`src/rtl/display_pkg.sv`:
```
// display_pkg: glyph table, display mode and blank constant shared by the scan controller
package display_pkg;
  typedef enum logic {MODE_HEX = 1'b0, MODE_DEC = 1'b1} mode_e;
  localparam logic [7:0] SEG_BLANK = 8'h00;
  // Active-high {a,b,c,d,e,f,g,dp}; entry 0 is the rightmost byte.
  localparam logic [15:0][7:0] GLYPH = {
    8'h8E, 8'h9E, 8'h7A, 8'h9C, 8'h3E, 8'hEE, 8'hE6, 8'hFE,
    8'hE0, 8'hBE, 8'hB6, 8'h66, 8'hF2, 8'hDA, 8'h60, 8'hFC
  };
endpackage

```
`src/rtl/bin2bcd_seq.sv`:
```
// bin2bcd_seq: iterative double-dabble converter, one shift per cycle
// Ports: start_i starts a conversion of bin_i when idle; busy_o is high for W cycles;
//        done_o marks the last busy cycle, during which bcd_o carries the final result.
module bin2bcd_seq #(
  parameter int W = 32,
  parameter int D = 10
) (
  input  logic           clk,
  input  logic           rst_n,
  input  logic           start_i,
  input  logic [W-1:0]   bin_i,
  output logic           busy_o,
  output logic           done_o,
  output logic [4*D-1:0] bcd_o
);
  localparam int CW = $clog2(W + 1);
  logic [W-1:0]   sh_q;
  logic [4*D-1:0] bcd_q, adj, bcd_d;
  logic [CW-1:0]  cnt_q;
  logic           busy_q;
  always_comb begin
    adj = bcd_q;
    for (int i = 0; i < D; i++)
      adj[4*i+:4] = bcd_q[4*i+:4] >= 4'd5 ? bcd_q[4*i+:4] + 4'd3 : bcd_q[4*i+:4];
    bcd_d = (adj << 1) | (4*D)'(sh_q[W-1]);
  end
  // The result is taken from the next-state value so the consumer can latch it on the
  // same edge that busy falls.
  assign bcd_o  = bcd_d;
  assign busy_o = busy_q;
  assign done_o = busy_q && cnt_q == CW'(1);
  always_ff @(posedge clk or negedge rst_n)
    if (!rst_n) begin
      sh_q   <= '0;
      bcd_q  <= '0;
      cnt_q  <= '0;
      busy_q <= 1'b0;
    end else if (busy_q) begin
      sh_q   <= sh_q << 1;
      bcd_q  <= bcd_d;
      cnt_q  <= cnt_q - 1'b1;
      busy_q <= !done_o;
    end else if (start_i) begin
      sh_q   <= bin_i;
      bcd_q  <= '0;
      cnt_q  <= CW'(W);
      busy_q <= 1'b1;
    end
endmodule

```
`src/rtl/display_scan_ctrl.sv`:
```
// display_scan_ctrl: multiplexed N-digit 7-segment scanner with hex/decimal display and PWM
// Ports: en blanks all outputs when low; load captures data_in (hex) or starts a decimal
//        conversion (mode=1); dp_mask/blank_lz/brightness shape the glyphs; seg/anode drive
//        the board; busy flags a conversion; overflow flags an out-of-range decimal load.
module display_scan_ctrl import display_pkg::*; #(
  parameter int N_DIGITS       = 8,
  parameter int TICK_DIV       = 100000,
  parameter int SEG_ACTIVE_LOW = 1,
  parameter int AN_ACTIVE_LOW  = 1
) (
  input  logic                  clk,
  input  logic                  rst_n,
  input  logic                  en,
  input  logic [4*N_DIGITS-1:0] data_in,
  input  logic                  load,
  input  logic                  mode,
  input  logic [N_DIGITS-1:0]   dp_mask,
  input  logic                  blank_lz,
  input  logic [3:0]            brightness,
  output logic [7:0]            seg,
  output logic [N_DIGITS-1:0]   anode,
  output logic                  busy,
  output logic                  overflow
);
  localparam int W    = 4 * N_DIGITS;
  localparam int D    = N_DIGITS + 2;
  localparam int SLOT = TICK_DIV / 16;
  localparam int PRW  = $clog2(TICK_DIV);
  localparam int IW   = N_DIGITS > 1 ? $clog2(N_DIGITS) : 1;
  localparam logic [7:0]          SEG_OFF = SEG_ACTIVE_LOW != 0 ? 8'hFF : 8'h00;
  localparam logic [N_DIGITS-1:0] AN_OFF  = AN_ACTIVE_LOW != 0 ? {N_DIGITS{1'b1}} : '0;
  logic [PRW-1:0]      pre_q, pre_d;
  logic [IW-1:0]       idx_q, idx_d;
  logic [W-1:0]        shown_q, shown_d;
  logic                ovf_q, ovf_d;
  logic [7:0]          seg_q, seg_d;
  logic [N_DIGITS-1:0] an_q, an_d;
  logic                start, conv_busy, conv_done;
  logic [4*D-1:0]      bcd;
  logic [N_DIGITS-1:0] nz;
  logic                acc, on;
  logic [3:0]          phase, dig;
  logic [7:0]          glyph;
  assign start = load && !conv_busy && mode == MODE_DEC;
  bin2bcd_seq #(.W(W), .D(D)) u_bcd (
    .clk    (clk),
    .rst_n  (rst_n),
    .start_i(start),
    .bin_i  (data_in),
    .busy_o (conv_busy),
    .done_o (conv_done),
    .bcd_o  (bcd)
  );
  always_comb begin
    pre_d   = pre_q;
    idx_d   = idx_q;
    shown_d = shown_q;
    ovf_d   = ovf_q;
    nz      = '0;
    acc     = 1'b0;
    if (en) begin
      pre_d = pre_q == PRW'(TICK_DIV - 1) ? '0 : pre_q + 1'b1;
      if (pre_q == PRW'(TICK_DIV - 1))
        idx_d = idx_q == IW'(N_DIGITS - 1) ? '0 : idx_q + 1'b1;
    end
    // The two extra BCD digits only ever hold range overflow.
    if (conv_done) begin
      ovf_d   = |bcd[4*D-1:W];
      shown_d = ovf_d ? {N_DIGITS{4'hE}} : bcd[W-1:0];
    end else if (load && !conv_busy && mode == MODE_HEX) begin
      shown_d = data_in;
      ovf_d   = 1'b0;
    end
    // nz[i]: digit i or any digit above it is nonzero.
    for (int i = N_DIGITS - 1; i >= 0; i--) begin
      acc   = acc | (|shown_q[4*i+:4]);
      nz[i] = acc;
    end
    phase = 4'(pre_q / PRW'(SLOT));
    dig   = shown_q[4*idx_q+:4];
    glyph = blank_lz && idx_q != '0 && !nz[idx_q] ? SEG_BLANK : GLYPH[dig];
    on    = en && phase <= brightness;
    seg_d = on ? {glyph[7:1], glyph[0] | dp_mask[idx_q]} ^ SEG_OFF : SEG_OFF;
    an_d  = on ? (N_DIGITS'(1) << idx_q) ^ AN_OFF : AN_OFF;
  end
  always_ff @(posedge clk or negedge rst_n)
    if (!rst_n) begin
      pre_q   <= '0;
      idx_q   <= '0;
      shown_q <= '0;
      ovf_q   <= 1'b0;
      seg_q   <= SEG_OFF;
      an_q    <= AN_OFF;
    end else begin
      pre_q   <= pre_d;
      idx_q   <= idx_d;
      shown_q <= shown_d;
      ovf_q   <= ovf_d;
      seg_q   <= seg_d;
      an_q    <= an_d;
    end
  assign seg      = seg_q;
  assign anode    = an_q;
  assign busy     = conv_busy;
  assign overflow = ovf_q;
endmodule

```
`config.mk`:
```
export PLATFORM = ihp-sg13g2
export DESIGN_NAME = display_scan_ctrl
export DESIGN_NICKNAME = d
export VERILOG_FILES = /design/src/rtl/display_pkg.sv /design/src/rtl/bin2bcd_seq.sv /design/src/rtl/display_scan_ctrl.sv
export SDC_FILE = /design/constraint.sdc
export NUM_CORES = 1
export LEC_CHECK = 0
export ABC_AREA = 1
export BUFFER_PORTS_ARGS = -buffer_cell sg13g2_buf_4
export CORE_ASPECT_RATIO = 1.5
export CORE_MARGIN = 20
export CORE_UTILIZATION = 54
export DETAILED_ROUTE_END_ITERATION = 7
export HOLD_SLACK_MARGIN = 0.03
export PLACE_DENSITY = 0.78
export SLEW_MARGIN = 5
export SYNTH_ARGS = -nofsm -noshare
export SYNTH_HDL_FRONTEND = slang
export SYNTH_SLANG_ARGS = --single-unit
```
`constraint.sdc`:
```
create_clock -name clk -period 3 [get_ports clk]
set_input_delay 0.6 -clock clk [delete_from_list [all_inputs] [get_ports clk]]
set_output_delay 0.6 -clock clk [all_outputs]
set_load 0.005 [all_outputs]
```
==> results of run 1 <==
## through the flow
step                setup TNS [ps]  instance area (µm²)   util  hold WS, ps  cells
CTS                          -1660                19200  0.701          290   1385
floorplan                     -291                15200      -          259   1069
global route                 -9370                19200  0.703          307   1389
finish                       -4340                19200  0.703          291   1389
detailed placement           -2810                17100  0.626          284   1266
global placement              -891                17100  0.626          273   1266
## worst max-delay path, delay by kind of cell (launching register included)
family / cells / cell delay, ps
buffers and inverters: 16 / 1200
and+or+nand+nor: 25 / 1530
DFF: 1 / 200
AOI/OAI and AO/OA: 1 / 120
xor gates and xnor gates: 1 / 130
## sequential cells by signal, summed over array words and instances (netlist names)
| signal | count |
|---|---|
| u_bcd.sh_q | 32 |
| idx_q | 3 |
| shown_q | 32 |
| u_bcd.cnt_q | 6 |
| pre_q | 17 |
| overflow | 1 |
| u_bcd.bcd_q | 40 |
| anode | 8 |
| seg | 8 |
| u_bcd.busy_o | 1 |
## area by class of cell
class                           count  area [µm²]  share of cell area
Clock inverter                     12        65.3             0.00340
Clock buffer                       49        1500              0.0783
Inverter                          150         831              0.0433
Multi-Input combinational cell    724        6780               0.353
Sequential cell                   148        7250               0.378
Timing Repair Buffer              306        2780               0.145
## power groups by stage
stage                     Sequential [mW]  Combinational, mW  Clock [mW]
after floorplan                      4.03               1.51           0
after global placement               4.14               2.04           0
after detailed placement             4.16               2.11           0
after CTS                            4.15               2.17        2.30
after global routing                 4.21               2.48        2.40
final                                4.15               2.21        2.28
## kinds of logic after synthesis
group | count (synthesis) | share of synthesized area
AOI/OAI and AO/OA | 256 | 0.167
buffers and inverters | 197 | 0.0811
xor gates and xnor gates | 44 | 0.0421
and+or+nand+nor | 424 | 0.231
DFF | 148 | 0.478
## cell usage after synthesis
cell	n
o21ai_1	96
nand3b_1	3
a21o_1	2
nand2_2	33
nor2b_2	4
nor2b_1	9
and4_1	1
and3_1	2
xnor2_1	41
buf_4	1
nand2b_2	1
nor2_1	117
buf_2	1
or2_1	1
a221oi_1	6
dfrbpq_1	148
nor2_2	9
buf_1	42
a22oi_1	83
nand2_1	161
inv_1	145
nor4_1	11
and2_1	10
xor2_1	3
a21oi_1	65
inv_4	1
nand3_1	32
buf_8	3
a21oi_2	4
or4_1	1
nand2b_1	8
nor3_1	12
inv_2	4
nand4_1	9
## repair_timing
item | in CTS | in global routing
hold buffers | 0 | 0
setup endpoints to repair | 16 | 16
resized for setup | 19 | 7
pin swaps | 23 | 21
endpoints found under the hold margin | 0 | 0
setup buffers | 58 | 5
## placed cells by master, fill, tap and decap left out, drive strengths merged, types with 2 or more instances in the layout
cell type and count:
nor2 126, dfrbpq 148, nand3 32, nand3b 3
a21oi 69, buf 355, a22oi 83, nand2b 9
nand4 9, nor2b 13, a221oi 6, and3 2
a21o 2, xnor2 41, nor3 12, o21ai 96
inv 162, xor2 3, and2 10, nor4 11
nand2 194
## metal layers
| metal | vias up | wire length, µm | track usage | part of all wire |
|---|---|---|---|---|
| Metal5 | - | 0 | 0 | 0 |
| Metal4 | 0 | 2460 | 0.00349 | 0.077 |
| Metal3 | 369 | 11400 | 0.127 | 0.36 |
| Metal2 | 3687 | 17800 | 0.285 | 0.56 |
| Metal1 | 4288 | - | - | - |
## how the worst max path moves through the flow
| stage | startpoint | to | slack, ps | cells past startpoint |
|---|---|---|---|---|
| floorplan | pre_q[5] | seg[3] | -50 | 43 |
| global placement | pre_q[5] | anode[5] | -80 | 42 |
| finish | pre_q[5] | seg[1] | -310 | 43 |
| global route | pre_q[5] | anode[5] | -630 | 43 |
| CTS | pre_q[6] | anode[3] | -140 | 42 |
| detailed placement | pre_q[5] | anode[5] | -200 | 41 |
==> impl_metrics.yaml, run 1 <==
global_routing:
  antenna_found_initial: 0
  grt_pass1_vias: 7976
  grt_max_degree: 17
  track_usage: 0.0995
  grt-ovfl-total: 0
  grt_first_pass_wirelength_um: 50900
pwr:
  peakVddDrop_mv: 5.89
  power_density_mw_per_mm2: 450
  power.internal_mw: 6.27
  sw_frac_of_total: 0.274
  combPwrFrac: 0.255
  switching_power_mw: 2.37
  p_clk_frac: 0.264
  p_seq_frac: 0.480
  p_leak_nw: 640
  p_total_mw: 8.64
timing:
  setup_viol: 16
  setup_ws_ps: -308
  hold_viol: 0
  slew_headroom: 0.882
  worst_slew_pin_slew_ps: 295
  min_period_over_period: 1.10
  drv_slew: 0
  max_freq_mhz: 302
  period_minus_slack_ps: 3310
  rsz0062_at_grt: "true"
  fin_worst_skew_ps: 6.85
  drv_fanout: 1
die:
  fp.dieH_um: 245
  tapCellCount: 0
  die_area_mm2: 0.0433
  start_util: 0.555
  num_rows: 53
  ios: 68
  core_mm2: 0.0273
  die_x_um: 177
setup_path:
  critPathMaxStageDelay_ps: 200
  cp.required_ps: 3250
  crit_type: "reg2reg"
  slowest_stage: "dfrbpq_2"
  timing.rr.end: "seg[1]"
  cp_common_cell: "nand2_2"
  crit_arrival_ps: 3550
  regToRegSetupSlack_ps: -310
  rr_startpoint: "pre_q[5]"
  start_kind: "flop"
  worstRegToRegCells: 43
  cp_max_fo: 5
  end_kind: "flop"
detailed_routing:
  drt_wl_total_um: 31700
  firstDrtPassIters: 5
  via_per_inst: 6.01
  num_vias: 8344
  wl_per_cell_um: 22.8
  final_antenna_net_count: 0
  drc_errors: 0
  drt_iter0_markers: 683
synthesis:
  synth_fp_nets: 1119
  yosys.area.top_type: "dfrbpq_1"
  avgSynthCellArea_um2: 14.2
  yosys_warnings: 1
  synth_area_mm2: 0.0152
  ys_seq_area_frac: 0.478
  ys_seq_elements: 148
  synth_top_cells_by_area: "dfrbpq_1, nand2_1, a22oi_1, o21ai_1, nor2_1"
  synth_top_area_frac: 0.478
  syn-instance-count: 1069
  synth.distinct_cells: 34
final_layout:
  n_fill_cell: 1298
  drive_gt1_frac: 0.154
  nNetsFinal: 1429
  area_delta_synth_final_pct: 26.7
  diodes: 0
outcome:
  violations: "fanout limit, setup timing"
  status: "complete, but fails checks"
hold_path:
  worstHoldStart: "u_bcd.bcd_q[26]"
  hold_end: "u_bcd.bcd_q[26]"
  hold_class: "reg2reg"
  whs_path_depth: 2
job:
  drv_cap: 0
cts:
  cts-root-buf: "buf_8"
  clkTransAtPathRegs_ps: 30
  clock_path_buffers: 3
  insertion_delay_ps: 370
  cts-htree-levels: 5
  clock-sinks: 148
  numCtsBuffers: 49
  cts_tree: "done"
placed_design:
  place_hpwl_um: 23700
  io_buffers: 67
  gp_congestion: 0.520
  dp_slack_ps: -203
(Power assumes the default switching activity.)
==> run 2: changes to the inputs <==
--- a/config.mk
+++ b/config.mk
@@ -6,7 +6,8 @@
 export NUM_CORES = 1
 export LEC_CHECK = 0
 export ABC_AREA = 1
-export BUFFER_PORTS_ARGS = -buffer_cell sg13g2_buf_4
+export BUFFER_PORTS_ARGS = -buffer_cell sg13g2_buf_2
+export CAP_MARGIN = 10
 export CORE_ASPECT_RATIO = 1.5
 export CORE_MARGIN = 20
 export CORE_UTILIZATION = 54
==> run 2 against run 1 <==
Against the previous run: the run still ends with fanout limit, setup timing unresolved; global-route usage about the same; via count increased by 2.0%; clock-buffer cell count stayed put; critical endpoint is now seg[2]; largest power group unchanged; core utilization is 0.95 points lower; highest routed layer unchanged; power grew 0.21%; clock power is essentially flat.
==> impl_metrics.yaml, run 2 (synthesis gave the netlist of run 1 again) <==
timing:
  rsz0062_at_grt: "true"
  worst_slew_pin_slew_ps: 496
  min_period_over_period: 1.16
  max_freq_mhz: 288
  setup_viol: 16
  fin_setup_tns_ps: -6960
  hold_viol: 0
  slew_headroom: 0.802
  drv_fanout: 1
  fin_worst_skew_ps: 9.13
  period_minus_slack_ps: 3470
  setup_ws_ps: -471
  drv_slew: 0
die:
  fp.dieH_um: 245
  num_rows: 53
  die_x_um: 177
  die_area_mm2: 0.0433
  start_util: 0.555
  core_mm2: 0.0273
  tapCellCount: 0
  ios: 68
global_routing:
  antenna_found_initial: 0
  grt_busiest_layer: "Metal2"
  grt_first_pass_wirelength_um: 50900
  grtUsagemetal2: 0.281
  track_usage: 0.0992
  grt_util_metal4: 0.00718
  grt_pass1_vias: 8067
  grt_max_degree: 17
  grt-ovfl-total: 0
  use_metal3: 0.126
setup_path:
  critPathMaxStageDelay_ps: 190
  crit_arrival_ps: 3710
  slowest_stage: "nand3_1"
  cp.required_ps: 3240
  end_kind: "flop"
  worstRegToRegCells: 41
  cp_common_cell: "nand2_2"
  cp_max_fo: 8
  start_kind: "flop"
  crit_type: "reg2reg"
final_layout:
  stdcell_area_mm2: 0.0189
  seqCellArea_mm2: 0.00726
  layout_commonest_cell: "buf_1"
  largest_register_ffs: 40
  top_regs: "u_bcd.bcd_q (40), shown_q (32), u_bcd.sh_q (32)"
  diodes: 0
  drive_gt1_frac: 0.164
  final_cell_mix: "buf_1, inv_1, dfrbpq_1"
  fin_cells: 1394
  area_delta_synth_final_pct: 25.0
  multi_input_area_mm2: 0.00684
  nNetsFinal: 1434
  top_register: "u_bcd.bcd_q"
  n_fill_cell: 1309
cts:
  clkTransAtPathRegs_ps: 30
  clock-sinks: 148
  cts_tree: "done"
  clock_path_buffers: 3
  numCtsBuffers: 49
  cts-htree-levels: 5
  cts-root-buf: "buf_8"
  insertion_delay_ps: 370
placed_design:
  gp_congestion: 0.517
  io_buffers: 67
  dpl_cell_area_mm2: 0.0167
  dp.cells: 1270
  place_hpwl_um: 23800
detailed_routing:
  num_vias: 8512
  via_per_inst: 6.11
  firstDrtPassIters: 5
  final_antenna_net_count: 0
  drt_iter0_markers: 583
  drc_errors: 0
  drt_wl_total_um: 32500
  wl_per_cell_um: 23.3
hold_path:
  whs_path_depth: 1
  hold_class: "reg2reg"
pwr:
  p_leak_nw: 650
  power_density_mw_per_mm2: 457
  p_total_mw: 8.66
  peakVddDrop_mv: 13.3
outcome:
  status: "complete, but fails checks"
  violations: "fanout limit, setup timing"
job:
  drv_cap: 0
-- run 2: changes by cell type in the layout (fill, tap and decap cells not counted), moves of 4 or more --
| cell | delta |
|---|---|
| buf_2 | +62 |
| nor2_2 | +10 |
| nand2_1 | -4 |
| buf_1 | +8 |
| nand2_2 | +4 |
| nor2_1 | -10 |
| buf_4 | -65 |
-- run 2: power breakdown --
part	internal, mW	switching (mW)
combinational	0.886	1.33
sequential	3.77	0.377
clock	1.59	0.701
total	6.25	2.41
-- run 2: per-layer routing --
layer   routed length, µm  up-vias
Metal1                  -     4293
Metal5                  0        -
Metal3              11700      359
Metal2              18600     3860
Metal4               2130        0
-- run 2: repair_timing --
item                       4_1_cts  5_1_grt
setup endpoints to repair       16       16
pin swaps                       14       21
gates resized for setup         22       23
setup buffers                   55       13
hold buffers                     0        0
hold endpoints to repair         0        0
-- run 2: layout make-up --
| type | count | area share |
|---|---|---|
| clock buffer | 49 | 0.0794 |
| clock inverter | 12 | 0.00345 |
| inverter | 150 | 0.0439 |
| multi-input combinational | 724 | 0.361 |
| sequential | 148 | 0.383 |
| timing repair buffer | 311 | 0.129 |
-- run 2: path summary, 6_finish.rpt --
check                           startpoint             end  slack (ps)
worst max-delay path             pre_q[12]          seg[2]        -470
worst min-delay path              pre_q[0]        pre_q[0]         280
worst max register to register   pre_q[12]          seg[2]        -470
worst min register to register    pre_q[0]        pre_q[0]         280
max in group asynchronous            rst_n       pre_q[13]        1770
min in group asynchronous            rst_n  u_bcd.sh_q[20]         570
-- run 2: stage by stage --
stage / util / hold WS [ps] / setup slack (ps)
2_1_floorplan: - / 259 / -50.8
3_3_place_gp: 0.613 / 276 / -114
3_5_place_dp: 0.613 / 279 / -296
4_1_cts: 0.688 / 288 / -172
5_1_grt: 0.694 / 300 / -693
6_report: 0.694 / 285 / -471
-- run 2: worst max-delay path: cells and delay by family (launching register included) --
kind	cells	cell delay [ps]
buffers and inverters	7	630
xor gates and xnor gates	2	260
AOI/OAI and AO/OA	2	140
and+or+nand+nor	30	2130
DFF	1	180
==> run 3: changes to the inputs <==
--- a/config.mk
+++ b/config.mk
@@ -14,6 +14,7 @@
 export DETAILED_ROUTE_END_ITERATION = 7
 export HOLD_SLACK_MARGIN = 0.03
 export PLACE_DENSITY = 0.78
+export SETUP_SLACK_MARGIN = 0.02
 export SLEW_MARGIN = 5
 export SYNTH_ARGS = -nofsm -noshare
 export SYNTH_HDL_FRONTEND = slang
==> run 3 against run 2 <==
Against the previous run: largest power group unchanged; clock-buffer cell count did not move; the run still ends with fanout limit, setup timing unresolved; critical path type unchanged; cell area barely moved; clock skew fell by 0.69 ps; final cell count rose by 0.14%.
==> impl_metrics.yaml, run 3 (synthesis gave the netlist of run 1 again) <==
cts:
  insertion_delay_ps: 370
  clock_path_buffers: 3
  clock-sinks: 148
  clkTransAtPathRegs_ps: 20
  numCtsBuffers: 49
  cts-root-buf: "buf_8"
  cts-htree-levels: 5
  cts_tree: "done"
global_routing:
  grt_max_degree: 17
  grt-ovfl-total: 0
  track_usage: 0.0992
  grt_pass1_vias: 8067
  antenna_found_initial: 0
  grt_first_pass_wirelength_um: 50900
outcome:
  violations: "fanout limit, setup timing"
  status: "complete, but fails checks"
timing:
  setup_ws_ps: -422
  fin_setup_tns_ps: -6220
  max_freq_mhz: 292
  drv_fanout: 1
  holdWs_ps: 284
  min_period_over_period: 1.14
  slew_headroom: 0.800
  fin_worst_skew_ps: 8.44
  drv_slew: 0
  setup_viol: 16
  worst_slew_pin_slew_ps: 502
  hold_viol: 0
  rsz0062_at_grt: "true"
  period_minus_slack_ps: 3420
final_layout:
  stdcell_area_mm2: 0.0190
  final_util: 0.694
  drive_gt1_frac: 0.163
  area_delta_synth_final_pct: 25.1
  n_fill_cell: 1306
  seqCellArea_mm2: 0.00726
  top_register: "u_bcd.bcd_q"
  diodes: 0
  nNetsFinal: 1436
  layout_commonest_cell: "buf_1"
  multi_input_area_mm2: 0.00683
  fin_cells: 1396
  largest_register_ffs: 40
  top_regs: "u_bcd.bcd_q (40), shown_q (32), u_bcd.sh_q (32)"
  final_cell_mix: "buf_1, inv_1, dfrbpq_1"
setup_path:
  slowest_stage: "dfrbpq_2"
  end_kind: "flop"
  cp_max_fo: 8
  critPathMaxStageDelay_ps: 190
  timing.rr.end: "anode[7]"
  crit_arrival_ps: 3660
  start_kind: "flop"
  rr_startpoint: "pre_q[5]"
  crit_start: "pre_q[5]"
  crit_end: "anode[7]"
  cp_common_cell: "nand2_2"
  crit_type: "reg2reg"
  regToRegSetupSlack_ps: -420
  worstRegToRegCells: 45
  cp.required_ps: 3240
die:
  fp.dieH_um: 245
  start_util: 0.555
  core_mm2: 0.0273
  die_x_um: 177
  num_rows: 53
  ios: 68
  tapCellCount: 0
  die_area_mm2: 0.0433
placed_design:
  place_hpwl_um: 23800
  gp_congestion: 0.517
  dpl_cell_area_mm2: 0.0167
  io_buffers: 67
  dp.cells: 1270
  dp_slack_ps: -296
detailed_routing:
  drt_wl_total_um: 32300
  final_antenna_net_count: 0
  via_per_inst: 6.11
  wl_per_cell_um: 23.2
  num_vias: 8529
  drc_errors: 0
  firstDrtPassIters: 5
  drt_iter0_markers: 569
pwr:
  power_density_mw_per_mm2: 456
  p_total_mw: 8.65
  peakVddDrop_mv: 13.2
  p_leak_nw: 650
hold_path:
  hold_class: "reg2reg"
job:
  drv_cap: 0
-- run 3: what timing repair did --
| action | in CTS | in global routing |
|---|---|---|
| cloned | 0 | 0 |
| endpoints found under the setup margin | 16 | 16 |
| pin swaps | 14 | 17 |
| gates resized for setup | 22 | 20 |
| hold buffers | 0 | 0 |
| setup buffers | 55 | 13 |
-- run 3: per-layer routing --
metal	global-route usage	part of all wire	wire length (µm)	up-vias
Metal4	0.00718	0.073	2350	0
Metal2	0.281	0.57	18400	3829
Metal5	0	0	0	-
Metal3	0.126	0.36	11600	407
Metal1	-	-	-	4293
-- run 3: how the worst min path moves through the flow --
stage,to,start,depth (start not counted)
after floorplan,pre_q[0],pre_q[0],1
final,pre_q[0],pre_q[0],1
after CTS,pre_q[0],pre_q[0],1
after global routing,pre_q[0],pre_q[0],1
after detailed placement,pre_q[0],pre_q[0],1
after global placement,pre_q[0],pre_q[0],1
-- run 3: worst max-delay path: cells and delay by family (launching register included) --
family	cells	cell delay, ps
AOI/OAI and AO/OA	1	80
xor gates and xnor gates	1	160
buffers and inverters	9	790
DFF	1	190
and+or+nand+nor	34	2060
-- run 3: cell type report --
| type | count | area share |
|---|---|---|
| inverters | 150 | 0.0439 |
| multi-input cells | 724 | 0.360 |
| flip-flops and latches | 148 | 0.383 |
| repair buffers | 313 | 0.131 |
| clock inverters | 12 | 0.00344 |
| clock buffers | 49 | 0.0793 |
-- run 3: report_power, final --
| group | switching [mW] | internal (mW) | total, mW |
|---|---|---|---|
| Clock | 0.706 | 1.59 | 2.30 |
| Sequential | 0.376 | 3.77 | 4.15 |
| Combinational | 1.32 | 0.884 | 2.21 |
| Total | 2.41 | 6.25 | 8.65 |
